--- src/rtl/fpu_man_norm_iter.sv ---
// Back end of the FP add/sub datapath: normalizes the mantissa ALU result and packs an IEEE-754 single.
// Optional round-to-nearest-even on the carry-out path is enabled with `define FPU_NORM_ROUND_EN.
module fpu_man_norm_iter #(
  parameter int SIZE_MAN      = 24,
  parameter int SIZE_EXP      = 8,
  parameter int SHIFT_PER_CYC = 1
) (
  input  logic                         i_clk,
  input  logic                         i_rst,
  input  logic                         i_valid,
  output logic                         o_ready,
  input  logic                         i_sign,
  input  logic [SIZE_EXP-1:0]          i_exp,
  input  logic [SIZE_MAN-1:0]          i_man_alu,
  input  logic                         i_overflow,
  output logic                         o_valid,
  input  logic                         i_ready,
  output logic [SIZE_EXP+SIZE_MAN-1:0] o_result,
  output logic                         o_zero,
  output logic                         o_exp_ovf,
  output logic                         o_underflow
);

  localparam int LZW = $clog2(SIZE_MAN + 1);
  localparam logic [SIZE_EXP-1:0] EXP_MAX    = '1;
  localparam logic [SIZE_EXP-1:0] EXP_ONE    = SIZE_EXP'(1);
  localparam logic [SIZE_MAN-1:0] MAN_HIDDEN = {1'b1, {(SIZE_MAN-1){1'b0}}};

  typedef enum logic [1:0] {IDLE, NORM, DONE} state_t;

  state_t              state, state_nxt;
  logic [SIZE_MAN-1:0] man_r, man_nxt;
  logic [SIZE_EXP-1:0] exp_r, exp_nxt;
  logic                sign_r, sign_nxt;
  logic                zero_r, zero_nxt;
  logic                ovf_r, ovf_nxt;
  logic                unf_r, unf_nxt;

  logic [SIZE_EXP:0]   exp_inc;
  logic [SIZE_MAN-1:0] man_ovf;
  logic [SIZE_EXP-1:0] lz_ext;
  logic [SIZE_EXP-1:0] exp_m1;
  logic [SIZE_EXP-1:0] shamt;
  logic [SIZE_EXP-1:0] exp_sh;
  logic [SIZE_MAN-1:0] man_sh;
`ifdef FPU_NORM_ROUND_EN
  logic [SIZE_MAN:0]   man_rnd;
`endif

  function automatic logic [LZW-1:0] count_lz(input logic [SIZE_MAN-1:0] v);
    count_lz = LZW'(SIZE_MAN);
    for (int i = 0; i < SIZE_MAN; i++) begin
      if (v[i]) count_lz = LZW'(SIZE_MAN - 1 - i);
    end
  endfunction

  // Carry-out path: shift right by one, bump exponent, optionally round on the dropped bit.
  always_comb begin
    exp_inc = {1'b0, i_exp} + (SIZE_EXP+1)'(1);
    man_ovf = {1'b1, i_man_alu[SIZE_MAN-1:1]};
`ifdef FPU_NORM_ROUND_EN
    man_rnd = {1'b0, man_ovf} + (SIZE_MAN+1)'(1);
    if (i_man_alu[0] && man_ovf[0]) begin
      if (man_rnd[SIZE_MAN]) begin
        man_ovf = MAN_HIDDEN;
        exp_inc = exp_inc + (SIZE_EXP+1)'(1);
      end else begin
        man_ovf = man_rnd[SIZE_MAN-1:0];
      end
    end
`endif
  end

  // One normalization step never shifts past exp==1, so denormals stop at the right scale.
  always_comb begin
    lz_ext = SIZE_EXP'(count_lz(man_r));
    exp_m1 = exp_r - EXP_ONE;
    shamt  = SIZE_EXP'(SHIFT_PER_CYC);
    if (lz_ext < shamt) shamt = lz_ext;
    if (exp_m1 < shamt) shamt = exp_m1;
    man_sh = man_r << shamt;
    exp_sh = exp_r - shamt;
  end

  assign o_ready = (state == IDLE) && !i_rst;

  always_comb begin
    state_nxt = state;
    man_nxt   = man_r;
    exp_nxt   = exp_r;
    sign_nxt  = sign_r;
    zero_nxt  = zero_r;
    ovf_nxt   = ovf_r;
    unf_nxt   = unf_r;
    case (state)
      IDLE: begin
        if (i_valid) begin
          sign_nxt  = i_sign;
          zero_nxt  = 1'b0;
          ovf_nxt   = 1'b0;
          unf_nxt   = 1'b0;
          state_nxt = DONE;
          if (i_overflow) begin
            if (exp_inc >= {1'b0, EXP_MAX}) begin
              exp_nxt = EXP_MAX;
              man_nxt = MAN_HIDDEN;
              ovf_nxt = 1'b1;
            end else begin
              exp_nxt = exp_inc[SIZE_EXP-1:0];
              man_nxt = man_ovf;
            end
          end else if (i_man_alu == '0) begin
            exp_nxt  = '0;
            man_nxt  = '0;
            zero_nxt = 1'b1;
          end else if (i_exp == '0) begin
            man_nxt = i_man_alu;
            if (i_man_alu[SIZE_MAN-1]) begin
              exp_nxt = EXP_ONE;
            end else begin
              exp_nxt = '0;
              unf_nxt = 1'b1;
            end
          end else begin
            man_nxt = i_man_alu;
            exp_nxt = i_exp;
            if (!i_man_alu[SIZE_MAN-1]) begin
              if (i_exp > EXP_ONE) begin
                state_nxt = NORM;
              end else begin
                exp_nxt = '0;
                unf_nxt = 1'b1;
              end
            end
          end
        end
      end
      NORM: begin
        man_nxt = man_sh;
        exp_nxt = exp_sh;
        if (man_sh[SIZE_MAN-1]) begin
          state_nxt = DONE;
        end else if (exp_sh == EXP_ONE) begin
          exp_nxt   = '0;
          unf_nxt   = 1'b1;
          state_nxt = DONE;
        end
      end
      DONE: begin
        if (i_ready) state_nxt = IDLE;
      end
      default: state_nxt = IDLE;
    endcase
  end

  always_ff @(posedge i_clk) begin
    if (i_rst) begin
      state  <= IDLE;
      man_r  <= '0;
      exp_r  <= '0;
      sign_r <= 1'b0;
      zero_r <= 1'b0;
      ovf_r  <= 1'b0;
      unf_r  <= 1'b0;
    end else begin
      state  <= state_nxt;
      man_r  <= man_nxt;
      exp_r  <= exp_nxt;
      sign_r <= sign_nxt;
      zero_r <= zero_nxt;
      ovf_r  <= ovf_nxt;
      unf_r  <= unf_nxt;
    end
  end

  assign o_valid     = (state == DONE);
  assign o_result    = {sign_r, exp_r, man_r[SIZE_MAN-2:0]};
  assign o_zero      = zero_r;
  assign o_exp_ovf   = ovf_r;
  assign o_underflow = unf_r;

endmodule

--- config.mk ---
export PLATFORM = ihp-sg13g2
export DESIGN_NAME = fpu_man_norm_iter
export DESIGN_NICKNAME = d
export VERILOG_FILES = /design/src/rtl/fpu_man_norm_iter.sv
export SDC_FILE = /design/constraint.sdc
export NUM_CORES = 1
export LEC_CHECK = 0
export ABC_AREA = 1
export ABC_CLOCK_PERIOD_IN_PS = 1240
export BUFFER_PORTS_ARGS = -buffer_cell sg13g2_buf_4
export CORE_ASPECT_RATIO = 1.25
export CORE_MARGIN = 20
export CORE_UTILIZATION = 40
export CTS_CLUSTER_DIAMETER = 50
export DETAILED_ROUTE_END_ITERATION = 6
export HOLD_SLACK_MARGIN = 0.1
export PLACE_DENSITY_LB_ADDON = 0.1
export SYNTH_ARGS = -nofsm -noshare
export SYNTH_HDL_FRONTEND = slang
export SYNTH_SLANG_ARGS = --single-unit
--- constraint.sdc ---
create_clock -name i_clk -period 1.24 [get_ports i_clk]
set_clock_uncertainty 0.1 [all_clocks]
set_input_delay 0.248 -clock i_clk [delete_from_list [all_inputs] [get_ports i_clk]]
set_output_delay 0.248 -clock i_clk [all_outputs]
set_load 0.1 [all_outputs]
==> flow_summary.json, run 1 <==
{
  "wl_metal4_um": 703,
  "path_class": "flip-flop to flip-flop",
  "grt_overflow": 0,
  "seqPwrFrac": 0.310,
  "combPwrFrac": 0.610,
  "drive_gt1_frac": 0.329,
  "wirelength_um": 14500,
  "relSlewSlack": 0.901,
  "grt_max_degree": 9,
  "critPathCaptureType": "flip-flop",
  "root_buffer": "buf_4",
  "post-route-cell-area_um2": 8110,
  "route.detailed.drc": 0,
  "ys_seq_area_frac": 0.347,
  "grt_usage": 0.0818,
  "drv_fanout": 0,
  "worstSkewPairLatency_ns": 0.23,
  "metal2Wirelength_um": 8010,
  "ant_nets": 0,
  "worst_pin_slew_ns": 0.249,
  "crit_buf_inv": 3,
  "rsz0062_at_grt": "true",
  "synth_top_area_cell": "dfrbpq_1",
  "ioPinCount": 75,
  "tns_ns": -1.99,
  "max_cap_viol_count": 0,
  "vias_per_cell": 5.50,
  "slowest_stage": "dfrbpq_2",
  "clkPwrFrac": 0.081,
  "violations": "negative setup slack",
  "reg2reg_from": "exp_r[6]$_SDFFE_PP0P_",
  "yosys.area.top_type_share": 0.347,
  "crit_chain": "nor2_2 > nand2_2 > nor2_2 > nand2_2 > buf_1 > and3_2 > nor2_2 > buf_8 > buf_16 > nand2_2 > a21oi_2",
  "port_buffers": 74,
  "hold_violations": 0,
  "slowest_delay_ns": 0.19,
  "clockBufferDepth": 2,
  "swShare": 0.439,
  "placed_cells": 608,
  "wl_per_cell_um": 22.7,
  "clk_pin_slew_ns": 0.05,
  "ys_types": 30,
  "period_share": 1.10,
  "hp-start": "i_man_alu[0]",
  "dieArea_um2": 24300,
  "required_ns": 1.24,
  "core_um2": 12900,
  "cp-start-kind": "flip-flop",
  "die_h_um": 169,
  "switching_power_uw": 3540,
  "worst-endpoint-arrival_ns": 1.36,
  "final_core_util": 0.630,
  "firstDrtPassIters": 4,
  "leakage_uw": 0.347,
  "r2r_cells": 11,
  "ir_drop_mv": 10.6,
  "synth-compound-area-share": 0.243,
  "worst_slack_ns": -0.123,
  "reg2reg_slack_ns": -0.12,
  "hold_class": "input port to flip-flop",
  "gp_congestion": 0.512,
  "place_area_um2": 7460,
  "grtUsagemetal3": 0.117,
  "dr_wl_metal3_um": 5710,
  "n_tap_cell": 0,
  "busiest_layer": "Metal2",
  "whs_endpoint": "man_r[0]$_SDFFE_PP0P_",
  "synth.avg_cell_area_um2": 12.8,
  "p_int_uw": 4530,
  "final-setup-viol-count": 29,
  "critPathMaxFanout": 8,
  "tritoncts": "done",
  "grt_pass1_vias": 3521,
  "syn_inst": 419,
  "yosysWarnings": 1,
  "numClockSinks": 38,
  "ys_ff_latch": 38,
  "synth.area.top_cells": "dfrbpq_1 (35%), a21oi_1 (15%), a21o_1 (5.4%)",
  "antenna_found_initial": 0,
  "synthFlopType": "dfrbpq_1",
  "detailed_place_hpwl_um": 11500,
  "cts_buffers": 9,
  "initial_utilization": 0.416,
  "period_minus_slack_ns": 1.36,
  "yosys.area_share.xor_xnor": 0.0190,
  "fmax_mhz": 733,
  "vias": 3516,
  "area_growth_pct": 51.3,
  "fillers": 733,
  "cpLargestDelayFamily": "simple AND/OR/NAND/NOR gates",
  "final_nets": 672,
  "grtUsagemetal4": 0,
  "muxShareOfSynthArea": 0,
  "htreeDepth": 3,
  "drt_iter0_markers": 203,
  "synth_comb_area_leader": "simple AND/OR/NAND/NOR gates",
  "synth_area_um2": 5360,
  "synthSimpleGateAreaFrac": 0.279,
  "rows": 33,
  "antenna-diode-count": 0,
  "stdcell_count": 639,
  "p_per_area_nw_per_um2": 995,
  "final-max-slew-violation-count": 0,
  "crit_start": "exp_r[6]$_SDFFE_PP0P_",
  "grt_pass1_wl_um": 22500,
  "status": "finished with violations",
  "holdPathStages": 5,
  "r2r_end": "man_r[9]$_SDFFE_PP0P_",
  "die_width_um": 144,
  "grt_use_metal2": 0.222
}
## final cells by class
cell class | count | area, um2 | area share
clock buffer | 14 | 167 | 0.0206
timing repair buffer | 217 | 2550 | 0.314
sequential | 38 | 1880 | 0.231
clock inverter | 2 | 10.9 | 0.00134
inverter | 27 | 158 | 0.0195
tie | 38 | 276 | 0.0340
multi-input combinational | 303 | 3080 | 0.379
## logic make-up after synthesis
group	Yosys count
compound gates	132
simple gates	164
flops	38
buf+inv	77
xor+xnor	7
other cells	1
## cells in the mapped netlist (all sizes together) (3+ instances only)
cell type   n
dfrbpq     38
nor2       38
nand4      25
nand3      20
a22oi       3
nand2      63
nand2b      4
a21o       23
nor3        6
buf        50
nor2b       3
a21oi      89
o21ai      16
xnor2       6
inv        27
## per-stage QoR
step                      total power (uW)  hold slack (ns)  worst slack [ns]
after global placement                6800            0.207            -0.187
after floorplan                       5430            0.190           -0.0925
final                                 8070            0.189            -0.123
after global routing                  8520            0.186            -0.217
after CTS                             7560            0.173           -0.0323
after detailed placement              6830            0.214            -0.181
## what timing repair did
action / in CTS / in global routing
hold buffers: 1 / 0
gates resized for setup: 8 / 50
pin swaps: 7 / 21
setup buffers: 3 / 11
hold endpoints to repair: 1 / 0
cloned: 0 / 0
setup endpoints to repair: 15 / 36
## worst max path at each step
| stage | depth (start not counted) | slack [ns] | to |
|---|---|---|---|
| final | 11 | -0.12 | man_r[9]$_SDFFE_PP0P_ |
| after global routing | 11 | -0.22 | man_r[8]$_SDFFE_PP0P_ |
| after CTS | 11 | -0.03 | state[0]$_SDFFE_PP0P_ |
| after detailed placement | 12 | -0.18 | exp_r[0]$_SDFFE_PP0P_ |
| after global placement | 11 | -0.19 | man_r[14]$_SDFFE_PP0P_ |
| after floorplan | 9 | -0.09 | man_r[1]$_SDFFE_PP0P_ |
## sequential cells by signal (all words and copies together) (netlist names)
register	count
man_r	24
state	2
exp_r	8
o_exp_ovf	1
sign_r	1
o_zero	1
o_underflow	1
## power groups by stage
stage / combinational [uW] / clock, uW / sequential [uW]
CTS: 4400 / 670 / 2490
finish: 4920 / 650 / 2500
floorplan: 2540 / 0 / 2890
global placement: 4300 / 0 / 2500
detailed placement: 4320 / 0 / 2510
global route: 5240 / 732 / 2540
## worst register-to-register path: stages, from the launching register on
cell and delay [ns]:
dfrbpq_2 0.19, nor2_2 0.08, nand2_2 0.08, nor2_2 0.08, nand2_2 0.07, buf_1 0.08
and3_2 0.12, nor2_2 0.11, buf_8 0.12, buf_16 0.08, nand2_2 0.05, a21oi_2 0.07
## layer usage
layer,vias to the layer above,share of wire
Metal4,3,0.049
Metal5,-,0.0032
Metal3,106,0.39
Metal2,1562,0.55
Metal1,1845,-
## cells in the final DEF (no fill, tap or decap), drive strengths merged
| master | n |
|---|---|
| nand4 | 25 |
| nand2 | 63 |
| nand2b | 4 |
| nor3 | 6 |
| and2 | 1 |
| a22oi | 3 |
| xor2 | 1 |
| a21oi | 89 |
| dfrbpq | 38 |
| and3 | 1 |
| a21o | 23 |
| xnor2 | 6 |
| inv | 29 |
| nand3 | 20 |
| nor4 | 1 |
| buf | 230 |
| nor2b | 3 |
| tiehi | 38 |
| a221oi | 1 |
| dlygate4sd3 | 1 |
| o21ai | 16 |
| nor2 | 38 |
| nand3b | 2 |
(Power assumes the default switching activity.)
==> inputs of run 2 (changes only) <==
--- a/config.mk
+++ b/config.mk
@@ -8,7 +8,7 @@
 export ABC_AREA = 1
 export ABC_CLOCK_PERIOD_IN_PS = 1240
 export BUFFER_PORTS_ARGS = -buffer_cell sg13g2_buf_4
-export CORE_ASPECT_RATIO = 1.25
+export CORE_ASPECT_RATIO = 1.1
 export CORE_MARGIN = 20
 export CORE_UTILIZATION = 40
 export CTS_CLUSTER_DIAMETER = 50
==> flow_summary.json, run 2 (synthesized netlist as in run 1, its figures left out) <==
{
  "reg.largest.list": "man_r (24), exp_r (8), state (2)",
  "largest-register": "man_r",
  "worstSkewPairLatency_ns": 0.22,
  "die_h_um": 161,
  "multiInputGateArea_um2": 3110,
  "largest_reg_flops": 24,
  "ant_nets": 0,
  "hold_violations": 0,
  "rsz0062_at_grt": "true",
  "firstDrtPassIters": 4,
  "dieArea_um2": 24300,
  "reg2reg_slack_ns": -0.05,
  "final-max-slew-violation-count": 0,
  "wl_per_cell_um": 22.7,
  "ioPinCount": 75,
  "holdWs_ns": 0.214,
  "worst-endpoint-arrival_ns": 1.29,
  "grt_overflow": 0,
  "vias_per_cell": 5.47,
  "cts_buffers": 9,
  "place_area_um2": 7360,
  "final_cell_mix": "buf_1 (100), buf_4 (88), a21oi_1 (56), tiehi (38), nand2_1 (35)",
  "antenna-diode-count": 0,
  "route.detailed.drc": 0,
  "critPathCaptureType": "flip-flop",
  "antenna_found_initial": 0,
  "grt_pass1_wl_um": 22300,
  "numClockSinks": 38,
  "hp-start": "i_rst",
  "grt_usage": 0.0805,
  "tritoncts": "done",
  "reg2reg_from": "exp_r[1]$_SDFFE_PP0P_",
  "core_um2": 12900,
  "status": "finished with violations",
  "grt_max_degree": 9,
  "final-setup-viol-count": 19,
  "htreeDepth": 3,
  "initial_utilization": 0.416,
  "drive_gt1_frac": 0.340,
  "path_class": "flip-flop to flip-flop",
  "vias": 3460,
  "regArea_um2": 1880,
  "die_width_um": 150,
  "root_buffer": "buf_4",
  "rows": 31,
  "gp_congestion": 0.512,
  "n_tap_cell": 0,
  "detailed_place_hpwl_um": 11600,
  "grt_pass1_vias": 3561,
  "clockBufferDepth": 2,
  "hold_class": "input port to flip-flop",
  "tns_ns": -0.260,
  "area_growth_pct": 50.8,
  "final_nets": 666,
  "drt_iter0_markers": 157,
  "fmax_mhz": 776,
  "critPathMaxFanout": 3,
  "final_common_cell": "buf_1",
  "post-route-cell-area_um2": 8090,
  "worst_slack_ns": -0.0491,
  "ir_drop_mv": 20.6,
  "cp-start-kind": "flip-flop",
  "wirelength_um": 14400,
  "clk_pin_slew_ns": 0.04,
  "period_minus_slack_ns": 1.29,
  "p_per_area_nw_per_um2": 983,
  "crit_start": "exp_r[1]$_SDFFE_PP0P_",
  "required_ns": 1.24,
  "fillers": 692,
  "violations": "negative setup slack",
  "worst_pin_slew_ns": 0.239,
  "drv_fanout": 0,
  "period_share": 1.04,
  "port_buffers": 74,
  "relSlewSlack": 0.905,
  "leakage_uw": 0.359,
  "max_cap_viol_count": 0
}
## run 2: cell types whose count changed in the layout (fill, tap and decap cells not counted), moves of 3 or more
cell	previous run	this run
a21oi_1	62	56
a21oi_2	27	33
buf_1	107	100
buf_2	17	20
buf_8	15	11
## run 2: final timing paths
check                                   to  depth (start not counted)
hold reg to reg   o_underflow$_SDFFE_PP0P_                          2
setup / recovery  o_underflow$_SDFFE_PP0P_                         10
setup reg to reg  o_underflow$_SDFFE_PP0P_                         10
hold / removal      man_r[22]$_SDFFE_PP0P_                          3
## run 2: critical path, cell delays in order (launching register included)
cell and delay, ns:
dfrbpq_2 0.21, inv_1 0.04, buf_1 0.08, xnor2_1 0.11
nor2_1 0.07, nor2b_2 0.12, nand3_1 0.12, nand2_1 0.06
nand3_1 0.10, nor2b_1 0.10, nor3_2 0.06
## run 2: layer usage
layer,GRT usage,vias to the layer above,routed length (um)
Metal1,-,1837,-
Metal3,0.130,77,6300
Metal2,0.197,1546,7540
Metal4,0.00131,0,514
Metal5,0,-,0
## run 2: power breakdown
group | switching, uW | internal [uW] | total (uW)
Clock | 309 | 316 | 625
Sequential | 256 | 2240 | 2500
Combinational | 2960 | 1860 | 4820
Total | 3530 | 4420 | 7950
## run 2: layout make-up
cell class,count,area share
repair buffers,211,0.308
clock inverters,2,0.00135
multi-input cells,303,0.385
flip-flops and latches,38,0.232
tie cells,38,0.0341
clock buffers,14,0.0206
inverters,27,0.0191
## run 2: what timing repair did
action / CTS / global route
pin swaps: 2 / 10
setup buffers: 3 / 10
endpoints found under the setup margin: 29 / 37
gates resized for setup: 16 / 50
hold buffers: 2 / 0
hold endpoints to repair: 5 / 0
## run 2: through the flow
stage          worst slack (ns)  power [uW]  cells   util
2_1_floorplan           -0.0925        5430    456      -
6_report                -0.0491        7950    633  0.628
4_1_cts                 -0.0307        7470    624  0.598
5_1_grt                  -0.156        8380    633  0.628
3_5_place_dp             -0.162        6700    603  0.571
3_3_place_gp             -0.148        6650    603  0.571
==> inputs of run 3 (changes only) <==
--- a/config.mk
+++ b/config.mk
@@ -6,7 +6,7 @@
 export NUM_CORES = 1
 export LEC_CHECK = 0
 export ABC_AREA = 1
-export ABC_CLOCK_PERIOD_IN_PS = 1240
+export ABC_CLOCK_PERIOD_IN_PS = 1300
 export BUFFER_PORTS_ARGS = -buffer_cell sg13g2_buf_4
 export CORE_ASPECT_RATIO = 1.1
 export CORE_MARGIN = 20
==> constraint.sdc (replaced) <==
create_clock -name i_clk -period 1.3 [get_ports i_clk]
set_clock_uncertainty 0.1 [all_clocks]
set_input_delay 0.26 -clock i_clk [delete_from_list [all_inputs] [get_ports i_clk]]
set_output_delay 0.26 -clock i_clk [all_outputs]
set_load 0.1 [all_outputs]
==> flow_summary.json, run 3 (synthesized netlist as in run 1, its figures left out) <==
{
  "finalPower_uw": 7500,
  "gp_congestion": 0.526,
  "violations": "negative setup slack",
  "holdPathStages": 4,
  "grt_overflow": 0,
  "critPathMaxFanout": 5,
  "hold_class": "input port to flip-flop",
  "fmax_mhz": 757,
  "drive_gt1_frac": 0.355,
  "clockBufferDepth": 2,
  "final_common_cell": "buf_4",
  "cpLargestDelayFamily": "simple AND/OR/NAND/NOR gates",
  "placed_cells": 586,
  "largest_reg_flops": 24,
  "drv_fanout": 0,
  "max_cap_viol_count": 0,
  "dr_wl_metal3_um": 6110,
  "path_class": "flip-flop to flip-flop",
  "antenna-diode-count": 0,
  "whs_endpoint": "man_r[12]$_SDFFE_PP0P_",
  "cts_buffers": 9,
  "leakage_uw": 0.360,
  "ioPinCount": 75,
  "pre_cts_slack_ns": -0.169,
  "cpMostUsedCell": "nand3_1",
  "ir_drop_mv": 9.49,
  "worst-endpoint-arrival_ns": 1.33,
  "antenna_found_initial": 0,
  "metal2Wirelength_um": 7530,
  "place_area_um2": 7240,
  "critPathCaptureType": "flip-flop",
  "post-route-cell-area_um2": 7940,
  "rows": 31,
  "crit_buf_inv": 2,
  "grt_pass1_vias": 3425,
  "reg2reg_from": "exp_r[1]$_SDFFE_PP0P_",
  "final_nets": 650,
  "p_per_area_nw_per_um2": 945,
  "reg2reg_slack_ns": -0.02,
  "wl_metal4_um": 716,
  "relSlewSlack": 0.898,
  "firstDrtPassIters": 4,
  "reg.largest.list": "man_r (24), exp_r (8), state (2)",
  "vias": 3437,
  "final_cell_mix": "buf_4 (90), buf_1 (86), a21oi_1 (53), tiehi (38), a21oi_2 (36)",
  "detailed_place_hpwl_um": 11400,
  "period_share": 1.02,
  "wl_per_cell_um": 23.4,
  "slowest_delay_ns": 0.22,
  "crit_chain": "inv_2 > nand3_1 > nor2_2 > nand2_2 > buf_2 > nand3_1 > nand3_1 > nand3_1 > nand3_1 > nand2_1 > nor2b_2",
  "dieArea_um2": 24300,
  "grt_pass1_wl_um": 22000,
  "clk_pin_slew_ns": 0.05,
  "worstSkewPairLatency_ns": 0.23,
  "required_ns": 1.31,
  "cp-start-kind": "flip-flop",
  "final_core_util": 0.616,
  "period_minus_slack_ns": 1.32,
  "status": "finished with violations",
  "r2r_end": "state[0]$_SDFFE_PP0P_",
  "worst_pin_slew_ns": 0.257,
  "rsz0062_at_grt": "true",
  "slowest_stage": "dfrbpq_2",
  "grt_usage": 0.0805,
  "route.detailed.drc": 0,
  "die_width_um": 150,
  "hp-start": "i_man_alu[13]",
  "initial_utilization": 0.416,
  "r2r_cells": 11,
  "worst_slack_ns": -0.0211,
  "vias_per_cell": 5.57,
  "numClockSinks": 38,
  "final-max-slew-violation-count": 0,
  "core_um2": 12900,
  "largest-register": "man_r",
  "drt_iter0_markers": 176,
  "root_buffer": "buf_4",
  "grt_max_degree": 9,
  "area_growth_pct": 48.0,
  "hold_violations": 0,
  "tritoncts": "done",
  "htreeDepth": 3,
  "port_buffers": 74,
  "die_h_um": 161,
  "stdcell_count": 617,
  "n_tap_cell": 0,
  "final-setup-viol-count": 2,
  "wirelength_um": 14400,
  "ant_nets": 0
}
==> run 3: cell types whose count changed in the layout (fill, tap and decap cells not counted), moves of 2 or more <==
cell / previous run / this run
a21oi_2: 33 / 36
buf_4: 88 / 90
a21oi_1: 56 / 53
buf_16: 4 / 1
buf_1: 100 / 86
buf_2: 20 / 16
buf_8: 11 / 14
==> run 3: repair_timing <==
action | 4_1_cts | 5_1_grt
cloned | 0 | 0
gates resized for setup | 3 | 64
endpoints found under the setup margin | 23 | 36
hold buffers | 2 | 0
setup buffers | 7 | 7
endpoints found under the hold margin | 4 | 0
pin swaps | 4 | 20
==> run 3: layout make-up <==
cell class,count,area [um2]
Tie cell,38,276
Multi-Input combinational cell,303,3130
Inverter,27,156
Fill cell,721,4940
Clock buffer,14,167
Timing Repair Buffer,195,2320
Clock inverter,2,10.9
Sequential cell,38,1880
==> run 3: worst min-delay path, stage by stage <==
cell and delay, ns:
buf_4 0.06, nand4_1 0.05, a21o_1 0.10, a21oi_1 0.05
==> run 3: worst max path at each step <==
stage	startpoint	to	depth (start not counted)
2_1_floorplan	exp_r[0]$_SDFFE_PP0P_	man_r[1]$_SDFFE_PP0P_	9
3_3_place_gp	i_exp[3]	exp_r[0]$_SDFFE_PP0P_	12
3_5_place_dp	i_exp[3]	exp_r[0]$_SDFFE_PP0P_	12
4_1_cts	man_r[23]$_SDFFE_PP0P_	exp_r[6]$_SDFFE_PP0P_	9
5_1_grt	exp_r[1]$_SDFFE_PP0P_	state[0]$_SDFFE_PP0P_	11
6_report	exp_r[1]$_SDFFE_PP0P_	state[0]$_SDFFE_PP0P_	11
==> run 3: metal layers <==
layer	GRT usage	part of all wire
Metal2	0.202	0.52
Metal5	0	0.0050
Metal4	0	0.050
Metal3	0.127	0.42
==> run 3: per-stage QoR <==
step                hold WS [ns]   TNS (ns)
floorplan                  0.188     -0.643
global placement           0.212      -2.68
detailed placement         0.214      -3.85
CTS                        0.193  -0.000381
global route               0.204      -1.28
finish                     0.214    -0.0287
==> run 3: power breakdown <==
group,switching [uW],internal [uW]
Sequential,253,2140
Combinational,2800,1690
Clock,308,302
Total,3360,4140
